`config.mk`:
```
export PLATFORM = asap7
export DESIGN_NAME = uart_tx_engine
export DESIGN_NICKNAME = d
export VERILOG_FILES = /design/src/rtl/uart_tx_engine.sv
export SDC_FILE = /design/constraint.sdc
export NUM_CORES = 1
export LEC_CHECK = 0
export CAP_MARGIN = 20
export CORE_MARGIN = 1.2
export CORE_UTILIZATION = 45
export CORNER = BC
export DETAILED_ROUTE_END_ITERATION = 8
export DONT_BUFFER_PORTS = 1
export SETUP_SLACK_MARGIN = 15.0
export SYNTH_ARGS = -nofsm -noshare
export SYNTH_HDL_FRONTEND = slang
export SYNTH_SLANG_ARGS = --single-unit
```
`constraint.sdc`:
```
# times in ps, capacitances in fF
create_clock -name clk -period 335 [get_ports clk]
set_input_delay 67 -clock clk [delete_from_list [all_inputs] [get_ports clk]]
set_output_delay 67 -clock clk [all_outputs]
set_load 3 [all_outputs]
```
`src/rtl/uart_tx_engine.sv`:
```
// UART transmit serializer: pops bytes from a show-ahead TX FIFO and shifts them
// out LSB-first with a start bit, optional parity and 1 or 2 stop bits.
module uart_tx_engine #(
  parameter int DATA_WIDTH     = 8,
  parameter int BAUD_DIV_WIDTH = 16
) (
  input  logic                      clk,
  input  logic                      reset,
  input  logic                      tx_enable,
  input  logic [BAUD_DIV_WIDTH-1:0] baud_div,
  input  logic                      parity_en,
  input  logic                      parity_odd,
  input  logic                      stop2,
  input  logic [DATA_WIDTH-1:0]     fifo_rd_data,
  input  logic                      fifo_empty,
  output logic                      fifo_rd_req,
  output logic                      uart_txd,
  output logic                      tx_busy,
  output logic                      tx_done
);

  localparam int BCW = (DATA_WIDTH > 1) ? $clog2(DATA_WIDTH) : 1;
  localparam logic [BCW-1:0]            LAST_BIT = BCW'(DATA_WIDTH - 1);
  localparam logic [BAUD_DIV_WIDTH-1:0] DIV_ONE  = BAUD_DIV_WIDTH'(1);

  typedef enum logic [2:0] {
    S_IDLE,
    S_START,
    S_DATA,
    S_PARITY,
    S_STOP
  } state_t;

  state_t                    r_state;
  logic [DATA_WIDTH-1:0]     r_shift;
  logic                      r_parity_bit;
  logic                      r_parity_en;
  logic                      r_stop2;
  logic [BAUD_DIV_WIDTH-1:0] r_div;
  logic [BAUD_DIV_WIDTH-1:0] r_cnt;
  logic [BCW-1:0]            r_bit_cnt;
  logic                      r_stop_cnt;
  logic                      r_txd;
  logic                      r_done;

  logic [BAUD_DIV_WIDTH-1:0] w_div_eff;
  logic [DATA_WIDTH-1:0]     w_shift_nxt;
  logic                      w_pop;
  logic                      w_bit_end;

  assign w_div_eff   = (baud_div == '0) ? DIV_ONE : baud_div;
  assign w_shift_nxt = r_shift >> 1;
  assign w_bit_end   = (r_cnt == '0);
  // Pop is combinational so the pop cycle itself counts as busy.
  assign w_pop       = (r_state == S_IDLE) && tx_enable && !fifo_empty && !reset;

  assign fifo_rd_req = w_pop;
  assign uart_txd    = r_txd;
  assign tx_busy     = (r_state != S_IDLE) || w_pop;
  assign tx_done     = r_done;

  always_ff @(posedge clk) begin
    if (reset) begin
      r_state      <= S_IDLE;
      r_shift      <= '0;
      r_parity_bit <= 1'b0;
      r_parity_en  <= 1'b0;
      r_stop2      <= 1'b0;
      r_div        <= '0;
      r_cnt        <= '0;
      r_bit_cnt    <= '0;
      r_stop_cnt   <= 1'b0;
      r_txd        <= 1'b1;
      r_done       <= 1'b0;
    end else begin
      r_done <= 1'b0;
      case (r_state)
        S_IDLE: begin
          r_txd <= 1'b1;
          if (w_pop) begin
            r_shift      <= fifo_rd_data;
            r_parity_bit <= (^fifo_rd_data) ^ parity_odd;
            r_parity_en  <= parity_en;
            r_stop2      <= stop2;
            r_div        <= w_div_eff;
            r_cnt        <= w_div_eff - DIV_ONE;
            r_txd        <= 1'b0;
            r_state      <= S_START;
          end
        end
        S_START: begin
          if (w_bit_end) begin
            r_cnt     <= r_div - DIV_ONE;
            r_bit_cnt <= '0;
            r_txd     <= r_shift[0];
            r_state   <= S_DATA;
          end else begin
            r_cnt <= r_cnt - DIV_ONE;
          end
        end
        S_DATA: begin
          if (w_bit_end) begin
            r_cnt <= r_div - DIV_ONE;
            if (r_bit_cnt == LAST_BIT) begin
              r_stop_cnt <= 1'b0;
              if (r_parity_en) begin
                r_txd   <= r_parity_bit;
                r_state <= S_PARITY;
              end else begin
                r_txd   <= 1'b1;
                r_state <= S_STOP;
              end
            end else begin
              r_shift   <= w_shift_nxt;
              r_txd     <= w_shift_nxt[0];
              r_bit_cnt <= r_bit_cnt + BCW'(1);
            end
          end else begin
            r_cnt <= r_cnt - DIV_ONE;
          end
        end
        S_PARITY: begin
          if (w_bit_end) begin
            r_cnt   <= r_div - DIV_ONE;
            r_txd   <= 1'b1;
            r_state <= S_STOP;
          end else begin
            r_cnt <= r_cnt - DIV_ONE;
          end
        end
        S_STOP: begin
          if (w_bit_end) begin
            if (r_stop_cnt == r_stop2) begin
              r_done    <= 1'b1;
              r_bit_cnt <= '0;
              r_state   <= S_IDLE;
            end else begin
              r_stop_cnt <= 1'b1;
              r_cnt      <= r_div - DIV_ONE;
            end
          end else begin
            r_cnt <= r_cnt - DIV_ONE;
          end
        end
        default: begin
          r_txd   <= 1'b1;
          r_state <= S_IDLE;
        end
      endcase
    end
  end

endmodule
```
## Yosys cells after proc, flatten, opt, wreduce, memory -nomap -nowiden

Cells that the tools add are included.

| operators by class | value |
|---|---|
| add/sub/neg operators | 4 |
| eq/ne operators | 16 |
| muxes and demuxes | 36 |
| bitwise logic cells | 3 |
| reductions and logical operators | 24 |

Operators by type and width:

| operator | count |
|---|---|
| two-way mux 16 bit | 5 |
| case mux 16 bit (3 select lines) | 1 |
| subtractor 16 x 1 -> 16 bit (second input constant) | 3 |
| two-way mux 3 bit | 11 |
| logical NOT 16 bit | 2 |
| two-way mux 8 bit | 3 |
| != test 2 bit (second input constant) | 9 |
| case mux 8 bit (2 select lines) | 1 |
| case mux 3 bit (5 select lines) | 1 |
| two-way mux 1 bit | 11 |
| case mux 3 bit (3 select lines) | 1 |
| nonzero test 3 bit | 3 |
| AND reduction 4 bit | 2 |
| XOR reduction 8 bit | 1 |
| AND reduction 7 bit | 1 |
| == test 3 x 2 -> 1 bit (second input constant) | 2 |
| == test 3 bit (second input constant) | 2 |
| AND reduction 6 bit | 1 |
| OR reduction 3 bit | 2 |
| case mux 1 bit (5 select lines) | 1 |
| AND reduction 5 bit | 1 |
| nonzero test 2 bit | 2 |
| adder 3 x 1 -> 3 bit (second input constant) | 1 |
| == test 3 x 1 -> 1 bit (second input constant) | 1 |
| other kinds (11) | 15 |

| storage, ports and cells | value |
|---|---|
| bits in registers | 52 |
| input port bits | 31 |
| output and inout bits | 4 |
| word-level logic and storage cells | 94 |

## Depth between registers and ports, before layout

Gate-level depths: netlist (run 1).

| logic depth | value |
|---|---|
| depth in word-level cells | 6 |
| gate-level depth with buffers | 10 |
| mapped depth without buffers | 7 |

## Worst setup path before layout (run 1)

Ideal clock, no wire load.

| path | value |
|---|---|
| kind | input to register |
| start point | input baud_div[15] |
| end point | register r_cnt[5] |
| arrival time | 248.1 ps |
| data required time | 324.9 ps |
| setup slack | 76.8 ps |
| stages | 7 |
| path buffers | 0 |
| cell sequence | OR4x1 -> OR4x2 -> NAND3x2 -> AOI211x1 -> AND2x2 -> XNOR2x1 -> OA211x2 |

| on the way | value |
|---|---|
| word-level cells in the longest chain between the ends | 5 |

RTL lines:

| element | RTL line | RTL |
|---|---|---|
| start, declared | 10 | `input logic [BAUD_DIV_WIDTH-1:0] baud_div,` |
| logical NOT 16 bit | 51 | `assign w_div_eff = (baud_div == '0) ? DIV_ONE : baud_div;` |
| two-way mux 16 bit | 51 |  |
| subtractor 16 x 1 -> 16 bit | 86 | `r_cnt <= w_div_eff - DIV_ONE;` |
| two-way mux 16 bit | 80 | `if (w_pop) begin` |
| case mux 16 bit (3 select lines) | 77 | `case (r_state)` |
| end signal, assigned | 86 |  |
| end signal, assigned | 93 | `r_cnt <= r_div - DIV_ONE;` |
| end signal, assigned | 98 | `r_cnt <= r_cnt - DIV_ONE;` |
| end, declared | 40 | `logic [BAUD_DIV_WIDTH-1:0] r_cnt;` |

No other way between the ends. The select of a mux whose other input is x is not followed.
A chain may end at the register's enable or synchronous reset.

## Worst setup path in the final report (run 1)

| path | value |
|---|---|
| start point | register r_cnt[15] |
| end point | register r_cnt[5] |

| on the way | value |
|---|---|
| word-level cells in the longest chain between the ends | 3 |

RTL lines:

| element | RTL line | RTL |
|---|---|---|
| logical NOT 16 bit (*) | 53 | `assign w_bit_end = (r_cnt == '0);` |
| != test 3 bit (no line) (tied with other cells) | -- |  |
| AND reduction 3 bit (no line) or case mux 16 bit (3 select lines) (tied branches) | -- |  |

Every way passes the cells marked *; elsewhere a longest branch is shown, timed or not.

==> results.py, run 1 <==
metrics = {
    "timing": {
        "fmax_mhz": 3740,
        "grt_setup_unrepaired": "false",
        "slew_headroom": 0.720,
        "period_share": 0.798,
        "hold_viol_final": 0,
        "tns_ps": 0,
        "period_needed_ps": 267,
        "fin_ws_ps": 67.7,
        "setup_viol": 0,
        "finClkSkew_ps": 4.82,
        "tightest_slew_ps": 89.5,
        "slew_violations": 0,
    },
    "cts": {
        "ctsResizeCount": 0,
        "path_clk_slew_ps": 34,
        "clk_latency_ps": 44,
        "cts.sinks": 52,
        "cts_tree": "built",
        "numCtsBuffers": 5,
        "postCtsSetupRepairBufs": 0,
        "clk_path_buf_depth": 2,
        "clk_root_buffer_cell": "BUFx2",
        "h-tree-depth": 2,
        "ctsHoldBuffers": 0,
    },
    "setup_path": {
        "regToRegSetupSlack_ps": 68,
        "crit_buf_inv": 0,
        "cp_data_arrival_time_ps": 302,
        "critPathSlowestCell": "DFFHQNx1",
        "crit_path_cell_trace": "AND4x1 > AND4x2 > AO21x2 > AOI211x1 > AND2x2 > XNOR2x1 > OA211x2",
        "cp_max_fo": 10,
        "endpoint": "r_cnt[5]$_SDFFE_PP0P_",
        "crit_path_end_kind": "register",
        "required_ps": 370,
        "r2r-end": "r_cnt[5]$_SDFFE_PP0P_",
        "slowest_delay_ps": 55,
        "reg2regPathDepth": 7,
        "startpoint": "r_cnt[15]$_SDFFE_PP0P_",
        "path_class": "reg -> reg",
        "worst-path-stages": 7,
        "r2r_start": "r_cnt[15]$_SDFFE_PP0P_",
        "cp_top_family": "simple AND/OR/NAND/NOR gates",
        "start_kind": "register",
    },
    "layout": {
        "n_fill_cell": 551,
        "area_delta_synth_final_pct": 2.60,
        "antennaDiodeCount": 0,
        "instances_no_fill": 466,
        "fin_nets": 420,
        "final_util": 0.479,
        "drive_above_1_share": 0.269,
    },
    "power_and_ir_drop": {
        "ir_worst_vdd_mv": 6.73,
        "power_mw": 1.49,
        "p_leak_nw": 30.8,
        "power.density_nw_per_um2": 28800,
    },
    "place": {
        "portBuffers": 0,
        "post-place-ws_ps": 66.0,
        "place_congestion": 0.580,
        "placed_cells": 458,
        "dp_hpwl_um": 761,
    },
    "grt": {
        "grt_pass1_wl_um": 1620,
        "grtUsageTotal": 0.0748,
        "use_m4": 0.0269,
        "grt_overflow": 0,
        "grt_pass1_vias": 3147,
        "m3_usage": 0.123,
        "use_m2": 0.197,
        "grt.busiest_layer": "M2",
        "grt_max_degree": 33,
    },
    "logic_synthesis": {
        "synth_nets": 434,
        "yosysSeqAreaShare": 0.301,
        "synth_ff_type": "DFFHQNx1",
        "synth_area_leader_cell": "DFFHQNx1",
        "yosysTopAreaCellShare": 0.301,
        "ys_types": 40,
        "synthArstFlopShare": 0,
        "ys_ff_latch": 52,
        "yosys_warnings": 1,
        "syn_area_um2": 50.4,
        "avgSynthCellArea_um2": 0.125,
        "syn_inst": 403,
        "synth.area.top_cells": "DFFHQNx1 30%, NAND2x1 8.8%, OA211x2 6.7%, AO21x1 5.6%, XNOR2x2 3.5%",
    },
    "floorplan": {
        "initial_utilization": 0.467,
        "die_y_um": 13.0,
        "die_area_um2": 169,
        "placementRows": 38,
        "top_level_ports": 35,
        "die_w_um": 13.0,
        "fp.coreArea_um2": 108,
    },
    "status": {
        "outcome": "finished clean",
    },
    "routing": {
        "avgRoutedWirePerCell_um": 2.19,
        "drtPass1Iterations": 4,
        "drt_wl_total_um": 1020,
        "drc": 0,
        "drt_iter0_drc": 82,
        "antenna_left": 0,
        "vias": 3512,
        "viasPerCell": 7.54,
    },
    "flow_run": {
        "cap_violations": 0,
    },
    "min_path": {
        "hold_path.class": "in -> reg",
        "min_path_cells": 1,
    },
}
state kept, by name, summed over array words and instances (netlist names):
name / cells
r_cnt: 16
r_div: 16
r_shift: 8
r_bit_cnt: 3
r_state: 3
r_parity_bit: 1
r_parity_en: 1
r_stop2: 1
r_stop_cnt: 1
tx_done: 1
uart_txd: 1
cell usage in the layout (no fill, tap or decap), drive strengths merged:
master / Yosys / final
OR3: 11 / 11
AO211: 1 / 1
BUF: 29 / 16
OA21: 14 / 14
OAI22: 4 / 4
AO32: 1 / 1
AOI21: 12 / 12
OA211: 29 / 29
OA22: 8 / 8
NAND2: 51 / 51
OA31: 2 / 2
OR2: 5 / 5
AND4: 14 / 14
AND5: 11 / 11
XOR2: 2 / 2
OR5: 2 / 2
OR4: 9 / 9
AND3: 17 / 17
AO221: 1 / 1
NAND3: 3 / 3
NOR2: 17 / 17
NOR3: 2 / 2
OAI21: 6 / 6
AND2: 6 / 6
AO21: 33 / 33
DFFHQN: 52 / 52
XNOR2: 14 / 14
INV: 38 / 38
AOI211: 3 / 3
AO22: 2 / 2
AOI221: 4 / 4
area by class of cell:
cell class | instances | area (um2) | area share
multi-input cells | 284 | 31.0 | 0.599
clock buffers | 8 | 0.948 | 0.0183
flip-flops and latches | 52 | 15.2 | 0.293
well taps | 76 | 2.22 | 0.0428
repair buffers | 8 | 0.758 | 0.0147
inverters | 38 | 1.66 | 0.0321
worst min path at each step:
stage,startpoint,endpoint
3_5_place_dp,r_bit_cnt[2]$_SDFFE_PP0P_,r_bit_cnt[2]$_SDFFE_PP0P_
2_1_floorplan,r_bit_cnt[2]$_SDFFE_PP0P_,r_bit_cnt[2]$_SDFFE_PP0P_
4_1_cts,reset,r_bit_cnt[1]$_SDFFE_PP0P_
3_3_place_gp,r_bit_cnt[2]$_SDFFE_PP0P_,r_bit_cnt[2]$_SDFFE_PP0P_
6_report,reset,r_stop_cnt$_SDFFE_PP0P_
5_1_grt,reset,r_bit_cnt[1]$_SDFFE_PP0P_
worst reg2reg max path: stages (launching register included):
cell and delay (ps):
DFFHQNx1 55, AND4x1 46, AND4x2 36, AO21x2 26, AOI211x1 34, AND2x2 32
XNOR2x1 9, OA211x2 22
per-stage QoR:
stage          hold slack (ps)  area (um2)
6_report                  15.6        51.7
2_1_floorplan             38.3        50.4
5_1_grt                   12.0        51.7
3_3_place_gp              39.9        50.8
3_5_place_dp              39.6        50.8
4_1_cts                   13.0        51.7
layer usage:
layer  share of wire  wire length (um)
M2              0.44               452
M3              0.42               424
M4              0.10               102
M5             0.039                40
M6                 0                 0
M7                 0                 0
power breakdown:
group          internal [mW]  switching, mW  total [mW]
Sequential             0.355         0.0657       0.421
Combinational          0.398          0.524       0.923
Clock                 0.0684         0.0773       0.146
synthesized netlist by cell type, types with 8 or more instances:
cell,count
INVx1,38
OR4x1,8
OR3x1,11
OA211x2,29
DFFHQNx1,52
NOR2x1,17
OA22x2,8
AND5x1,11
AND3x1,16
NAND2x1,51
XNOR2x2,11
BUFx2,19
AOI21x1,12
OA21x2,14
AO21x1,32
kinds of logic after synthesis:
family | share of synthesized area
and+or+nand+nor | 0.283
buffers and inverters | 0.0847
DFF | 0.301
xor gates and xnor gates | 0.0517
AOI/OAI and AO/OA | 0.280
Power figures use the tool's default switching activity.
==> run 2, diff against run 1 <==
==> constraint.sdc (replaced) <==
# times in ps, capacitances in fF
create_clock -name clk -period 255 [get_ports clk]
set_input_delay 51 -clock clk [delete_from_list [all_inputs] [get_ports clk]]
set_output_delay 51 -clock clk [all_outputs]
set_load 3 [all_outputs]
==> results.py, run 2 (synthesized netlist as in run 1, its figures left out) <==
metrics = {
    "status": {
        "outcome": "finished clean",
    },
    "place": {
        "dp_hpwl_um": 785,
        "post-place-ws_ps": 7.50,
        "place_congestion": 0.579,
        "postPlaceCellArea_um2": 53.8,
        "portBuffers": 0,
    },
    "power_and_ir_drop": {
        "power.density_nw_per_um2": 40300,
        "ir_worst_vdd_mv": 14.6,
        "p_leak_nw": 37.3,
    },
    "cts": {
        "path_clk_slew_ps": 39,
        "cts.sinks": 52,
        "cts_tree": "built",
        "clk_root_buffer_cell": "BUFx2",
        "clk_latency_ps": 46,
        "h-tree-depth": 2,
        "numCtsBuffers": 5,
        "clk_path_buf_depth": 2,
    },
    "floorplan": {
        "top_level_ports": 35,
        "initial_utilization": 0.467,
        "fp.coreArea_um2": 108,
        "die_y_um": 13.0,
        "die_w_um": 13.0,
        "placementRows": 38,
        "die_area_um2": 169,
    },
    "layout": {
        "final_util": 0.540,
        "drive_above_1_share": 0.374,
        "n_fill_cell": 585,
        "layout_common_cells": "52 x DFFHQNx1, 50 x BUFx3, 49 x NAND2x1",
        "reg_top3": "r_cnt x16, r_div x16, r_shift x8",
        "regArea_um2": 15.2,
        "antennaDiodeCount": 0,
        "area_delta_synth_final_pct": 15.6,
        "layout_commonest_cell": "DFFHQNx1",
        "multiInputGateArea_um2": 32.0,
        "fin_area_um2": 58.3,
        "fin_nets": 476,
    },
    "timing": {
        "tightest_slew_ps": 63.1,
        "setup_viol": 0,
        "tns_ps": 0,
        "period_needed_ps": 245,
        "period_share": 0.963,
        "fin_ws_ps": 9.56,
        "slew_headroom": 0.803,
        "fmax_mhz": 4070,
        "finClkSkew_ps": 5.46,
        "hold_viol_final": 0,
        "slew_violations": 0,
        "grt_setup_unrepaired": "true",
    },
    "setup_path": {
        "path_class": "reg -> reg",
        "r2r-end": "r_cnt[15]$_SDFFE_PP0P_",
        "required_ps": 290,
        "reg2regPathDepth": 8,
        "cp_max_fo": 8,
        "crit_path_end_kind": "register",
        "start_kind": "register",
        "cp_data_arrival_time_ps": 280,
        "r2r_start": "r_state[1]$_SDFFE_PP0P_",
        "regToRegSetupSlack_ps": 10,
    },
    "min_path": {
        "min_path_cells": 1,
        "min_from": "baud_div[1]",
        "hold_path.class": "in -> reg",
        "holdPathEnd": "r_div[1]$_SDFFE_PP0P_",
    },
    "routing": {
        "drt_wl_total_um": 1140,
        "vias": 3901,
        "drtPass1Iterations": 3,
        "antenna_left": 0,
        "viasPerCell": 7.47,
        "avgRoutedWirePerCell_um": 2.19,
        "drc": 0,
        "drt_iter0_drc": 104,
    },
    "grt": {
        "grtUsageTotal": 0.0821,
        "grt_pass1_wl_um": 1770,
        "grt_max_degree": 33,
        "grt_pass1_vias": 3477,
        "grt_overflow": 0,
    },
    "flow_run": {
        "cap_violations": 0,
    },
}
run 2: changes by cell type in the layout (fill, tap and decap cells not counted), sizes merged:
cell | before | now
INV | 38 | 40
AND4 | 14 | 16
BUF | 16 | 68
run 2: what timing repair did:
item | CTS | global route
hold buffers | 1 | 0
setup buffers | 12 | 7
hold endpoints to repair | 5 | 0
resized for setup | 7 | 13
cloned | 2 | 2
pin swaps | 4 | 18
setup endpoints to repair | 19 | 15
run 2: worst max-delay path: stages (launching register included):
cell and delay (ps):
DFFHQNx1 49, NAND3x1 24, BUFx6f 21, NAND2x1 9
OA22x2 20, OR3x1 22, OR5x1 45, NOR2x1 15
AO221x1 24
run 2: layer usage:
metal,vias to the layer above,global-route usage,share of wire,routed length (um)
M6,0,0,0,0
M2,2141,0.208,0.42,476
M7,-,0,0,0
M1,1525,-,-,-
M5,0,0.0145,0.019,22
M3,211,0.149,0.45,508
M4,24,0.0307,0.12,134
run 2: stage by stage:
step           power (mW)  cells  hold WS, ps
5_1_grt              2.42    522        0.312
4_1_cts              2.24    513         1.33
3_5_place_dp         1.93    490         40.6
2_1_floorplan        1.74    403         38.3
3_3_place_gp         1.94    490         39.5
6_report             2.35    522         4.31
run 2: area by class of cell:
cell class                      count  share of cell area
Sequential cell                    52               0.260
Tap cell                           76              0.0380
Timing Repair Buffer               62               0.107
Multi-Input combinational cell    286               0.548
Clock buffer                        6              0.0138
Inverter                           38              0.0298
Clock inverter                      2             0.00325
run 2: power by group:
part | switching [mW] | internal, mW | total [mW]
sequential | 0.0652 | 0.466 | 0.531
clock | 0.114 | 0.0864 | 0.201
combinational | 0.813 | 0.802 | 1.62
total | 0.993 | 1.36 | 2.35
run 2: worst max-delay path by stage:
| stage | slack [ps] | cells past startpoint | end | from |
|---|---|---|---|---|
| after global placement | 8 | 7 | r_cnt[8]$_SDFFE_PP0P_ | r_cnt[6]$_SDFFE_PP0P_ |
| after floorplan | 10 | 8 | r_cnt[5]$_SDFFE_PP0P_ | r_cnt[0]$_SDFFE_PP0P_ |
| after global routing | 5 | 8 | r_cnt[15]$_SDFFE_PP0P_ | r_state[1]$_SDFFE_PP0P_ |
| after CTS | 13 | 8 | r_cnt[15]$_SDFFE_PP0P_ | r_state[1]$_SDFFE_PP0P_ |
| after detailed placement | 8 | 7 | r_cnt[8]$_SDFFE_PP0P_ | r_cnt[6]$_SDFFE_PP0P_ |
| final | 10 | 8 | r_cnt[15]$_SDFFE_PP0P_ | r_state[1]$_SDFFE_PP0P_ |
==> run 3, diff against run 2 <==
--- a/config.mk
+++ b/config.mk
@@ -7,8 +7,9 @@
 export LEC_CHECK = 0
 export CAP_MARGIN = 20
 export CORE_MARGIN = 1.2
-export CORE_UTILIZATION = 45
+export CORE_UTILIZATION = 46
 export CORNER = BC
+export CTS_BUF_LIST = BUFx4_ASAP7_75t_R BUFx8_ASAP7_75t_R
 export DETAILED_ROUTE_END_ITERATION = 8
 export DONT_BUFFER_PORTS = 1
 export SETUP_SLACK_MARGIN = 15.0
==> results.py, run 3 (synthesized netlist as in run 1, its figures left out) <==
metrics = {
    "cts": {
        "clk_path_buf_depth": 2,
        "numCtsBuffers": 5,
        "clk_root_buffer_cell": "BUFx4",
        "h-tree-depth": 2,
        "clk_latency_ps": 46,
        "cts.sinks": 52,
        "cts_tree": "built",
        "path_clk_slew_ps": 23,
    },
    "place": {
        "placed_cells": 486,
        "place_congestion": 0.567,
        "postPlaceCellArea_um2": 53.4,
        "dp_hpwl_um": 806,
        "portBuffers": 0,
        "post-place-ws_ps": 2.52,
    },
    "floorplan": {
        "placementRows": 38,
        "initial_utilization": 0.472,
        "die_area_um2": 166,
        "fp.coreArea_um2": 107,
        "die_y_um": 12.9,
        "top_level_ports": 35,
        "die_w_um": 12.9,
    },
    "power_and_ir_drop": {
        "p_seq_frac": 0.244,
        "power_frac_comb": 0.680,
        "internal-power_mw": 1.23,
        "p_leak_nw": 34.8,
        "p_sw_frac": 0.436,
        "ir_worst_vdd_mv": 12.2,
        "p_switching_uw": 951,
        "clockPowerShare": 0.076,
        "power.density_nw_per_um2": 38900,
    },
    "setup_path": {
        "critPathSlowestCell": "OR5x2",
        "path_class": "reg -> reg",
        "required_ps": 292,
        "start_kind": "register",
        "crit_path_cell_trace": "NAND3x1 > BUFx6f > NAND2x1 > OA22x2 > AO211x2 > OR5x2 > NOR2x1 > AO221x1",
        "cp_data_arrival_time_ps": 278,
        "cp_top_family": "simple AND/OR/NAND/NOR gates",
        "cp_max_fo": 11,
        "reg2regPathDepth": 8,
        "slowest_delay_ps": 46,
        "crit_path_end_kind": "register",
        "crit_buf_inv": 1,
        "r2r-end": "r_cnt[15]$_SDFFE_PP0P_",
        "regToRegSetupSlack_ps": 13,
        "r2r_start": "r_state[0]$_SDFFE_PP0P_",
    },
    "layout": {
        "drive_above_1_share": 0.346,
        "area_delta_synth_final_pct": 11.1,
        "instances_no_fill": 510,
        "layout_common_cells": "52 x DFFHQNx1, 51 x NAND2x1, 44 x BUFx3",
        "fin_nets": 464,
        "reg_top3": "r_cnt x16, r_div x16, r_shift x8",
        "multiInputGateArea_um2": 31.3,
        "antennaDiodeCount": 0,
        "regArea_um2": 15.2,
        "fin_area_um2": 56.0,
        "layout_commonest_cell": "DFFHQNx1",
        "n_fill_cell": 574,
    },
    "timing": {
        "period_needed_ps": 242,
        "fin_ws_ps": 13.3,
        "hold_ws_ps": 1.42,
        "tns_ps": 0,
        "slew_headroom": 0.738,
        "tightest_slew_ps": 84.0,
        "fmax_mhz": 4140,
        "setup_viol": 0,
        "slew_violations": 0,
        "grt_setup_unrepaired": "true",
        "finClkSkew_ps": 3.33,
        "period_share": 0.948,
        "hold_viol_final": 0,
    },
    "routing": {
        "top_layer": "M5",
        "viasPerCell": 7.56,
        "drtPass1Iterations": 4,
        "drc": 0,
        "wl_m3_um": 496,
        "antenna_left": 0,
        "wl_m2_um": 501,
        "drt_iter0_drc": 85,
        "vias": 3858,
        "drt_wl_total_um": 1140,
        "wl_m4_um": 104,
        "avgRoutedWirePerCell_um": 2.23,
    },
    "grt": {
        "grt_pass1_vias": 3390,
        "grt_max_degree": 33,
        "grt_pass1_wl_um": 1700,
        "grt_overflow": 0,
        "grtUsageTotal": 0.0809,
    },
    "min_path": {
        "holdPathEnd": "r_cnt[4]$_SDFFE_PP0P_",
        "min_from": "reset",
        "min_path_cells": 1,
        "hold_path.class": "in -> reg",
    },
    "status": {
        "outcome": "finished clean",
    },
    "flow_run": {
        "cap_violations": 0,
    },
}
-- run 3: cell count changes in the layout (fill, tap and decap cells not counted), moves of 2 or more --
cell	previous run	this run
BUFx4	1	5
BUFx2	6	1
BUFx6f	8	5
BUFx3	50	44
AND5x2	2	0
AND5x1	9	11
NAND2x1	49	51
NAND2x2	2	0
BUFx12f	2	0
INVx6	2	0
-- run 3: worst max-delay path by stage --
stage,to,slack [ps],startpoint,cells past startpoint
CTS,r_cnt[15]$_SDFFE_PP0P_,13,r_state[1]$_SDFFE_PP0P_,8
detailed placement,r_cnt[15]$_SDFFE_PP0P_,3,r_cnt[15]$_SDFFE_PP0P_,7
global route,r_cnt[15]$_SDFFE_PP0P_,8,r_state[0]$_SDFFE_PP0P_,8
floorplan,r_cnt[5]$_SDFFE_PP0P_,10,r_cnt[0]$_SDFFE_PP0P_,8
finish,r_cnt[15]$_SDFFE_PP0P_,13,r_state[0]$_SDFFE_PP0P_,8
global placement,r_cnt[15]$_SDFFE_PP0P_,3,r_cnt[15]$_SDFFE_PP0P_,7
-- run 3: through the flow --
stage	utilization	power (mW)
global placement	0.500	1.90
detailed placement	0.500	1.90
floorplan	-	1.74
global route	0.524	2.25
CTS	0.515	2.10
finish	0.524	2.18
-- run 3: repair_timing --
item / in CTS / in global routing
gates cloned: 0 / 2
setup buffers: 6 / 7
endpoints found under the setup margin: 6 / 13
hold buffers: 1 / 0
pin swaps: 2 / 10
endpoints found under the hold margin: 5 / 0
resized for setup: 3 / 3
-- run 3: power groups by stage --
stage / registers (mW) / clock network (mW) / logic [mW]
6_report: 0.531 / 0.166 / 1.48
5_1_grt: 0.536 / 0.178 / 1.54
4_1_cts: 0.524 / 0.169 / 1.41
3_5_place_dp: 0.538 / 0 / 1.37
3_3_place_gp: 0.536 / 0 / 1.36
2_1_floorplan: 0.550 / 0 / 1.19
-- run 3: metal layers --
metal  vias up  global-route usage
M1        1500                   -
M2        2098               0.206
M3         229               0.143
M4          31              0.0236
M5           0              0.0241
M6           0                   0
M7           -                   0
-- run 3: area by class of cell --
type                    instances  area share
clock buffers                   5     0.00911
repair buffers                 50      0.0830
multi-input cells             286       0.560
well taps                      76      0.0396
clock inverters                 3     0.00833
inverters                      38      0.0297
flip-flops and latches         52       0.271
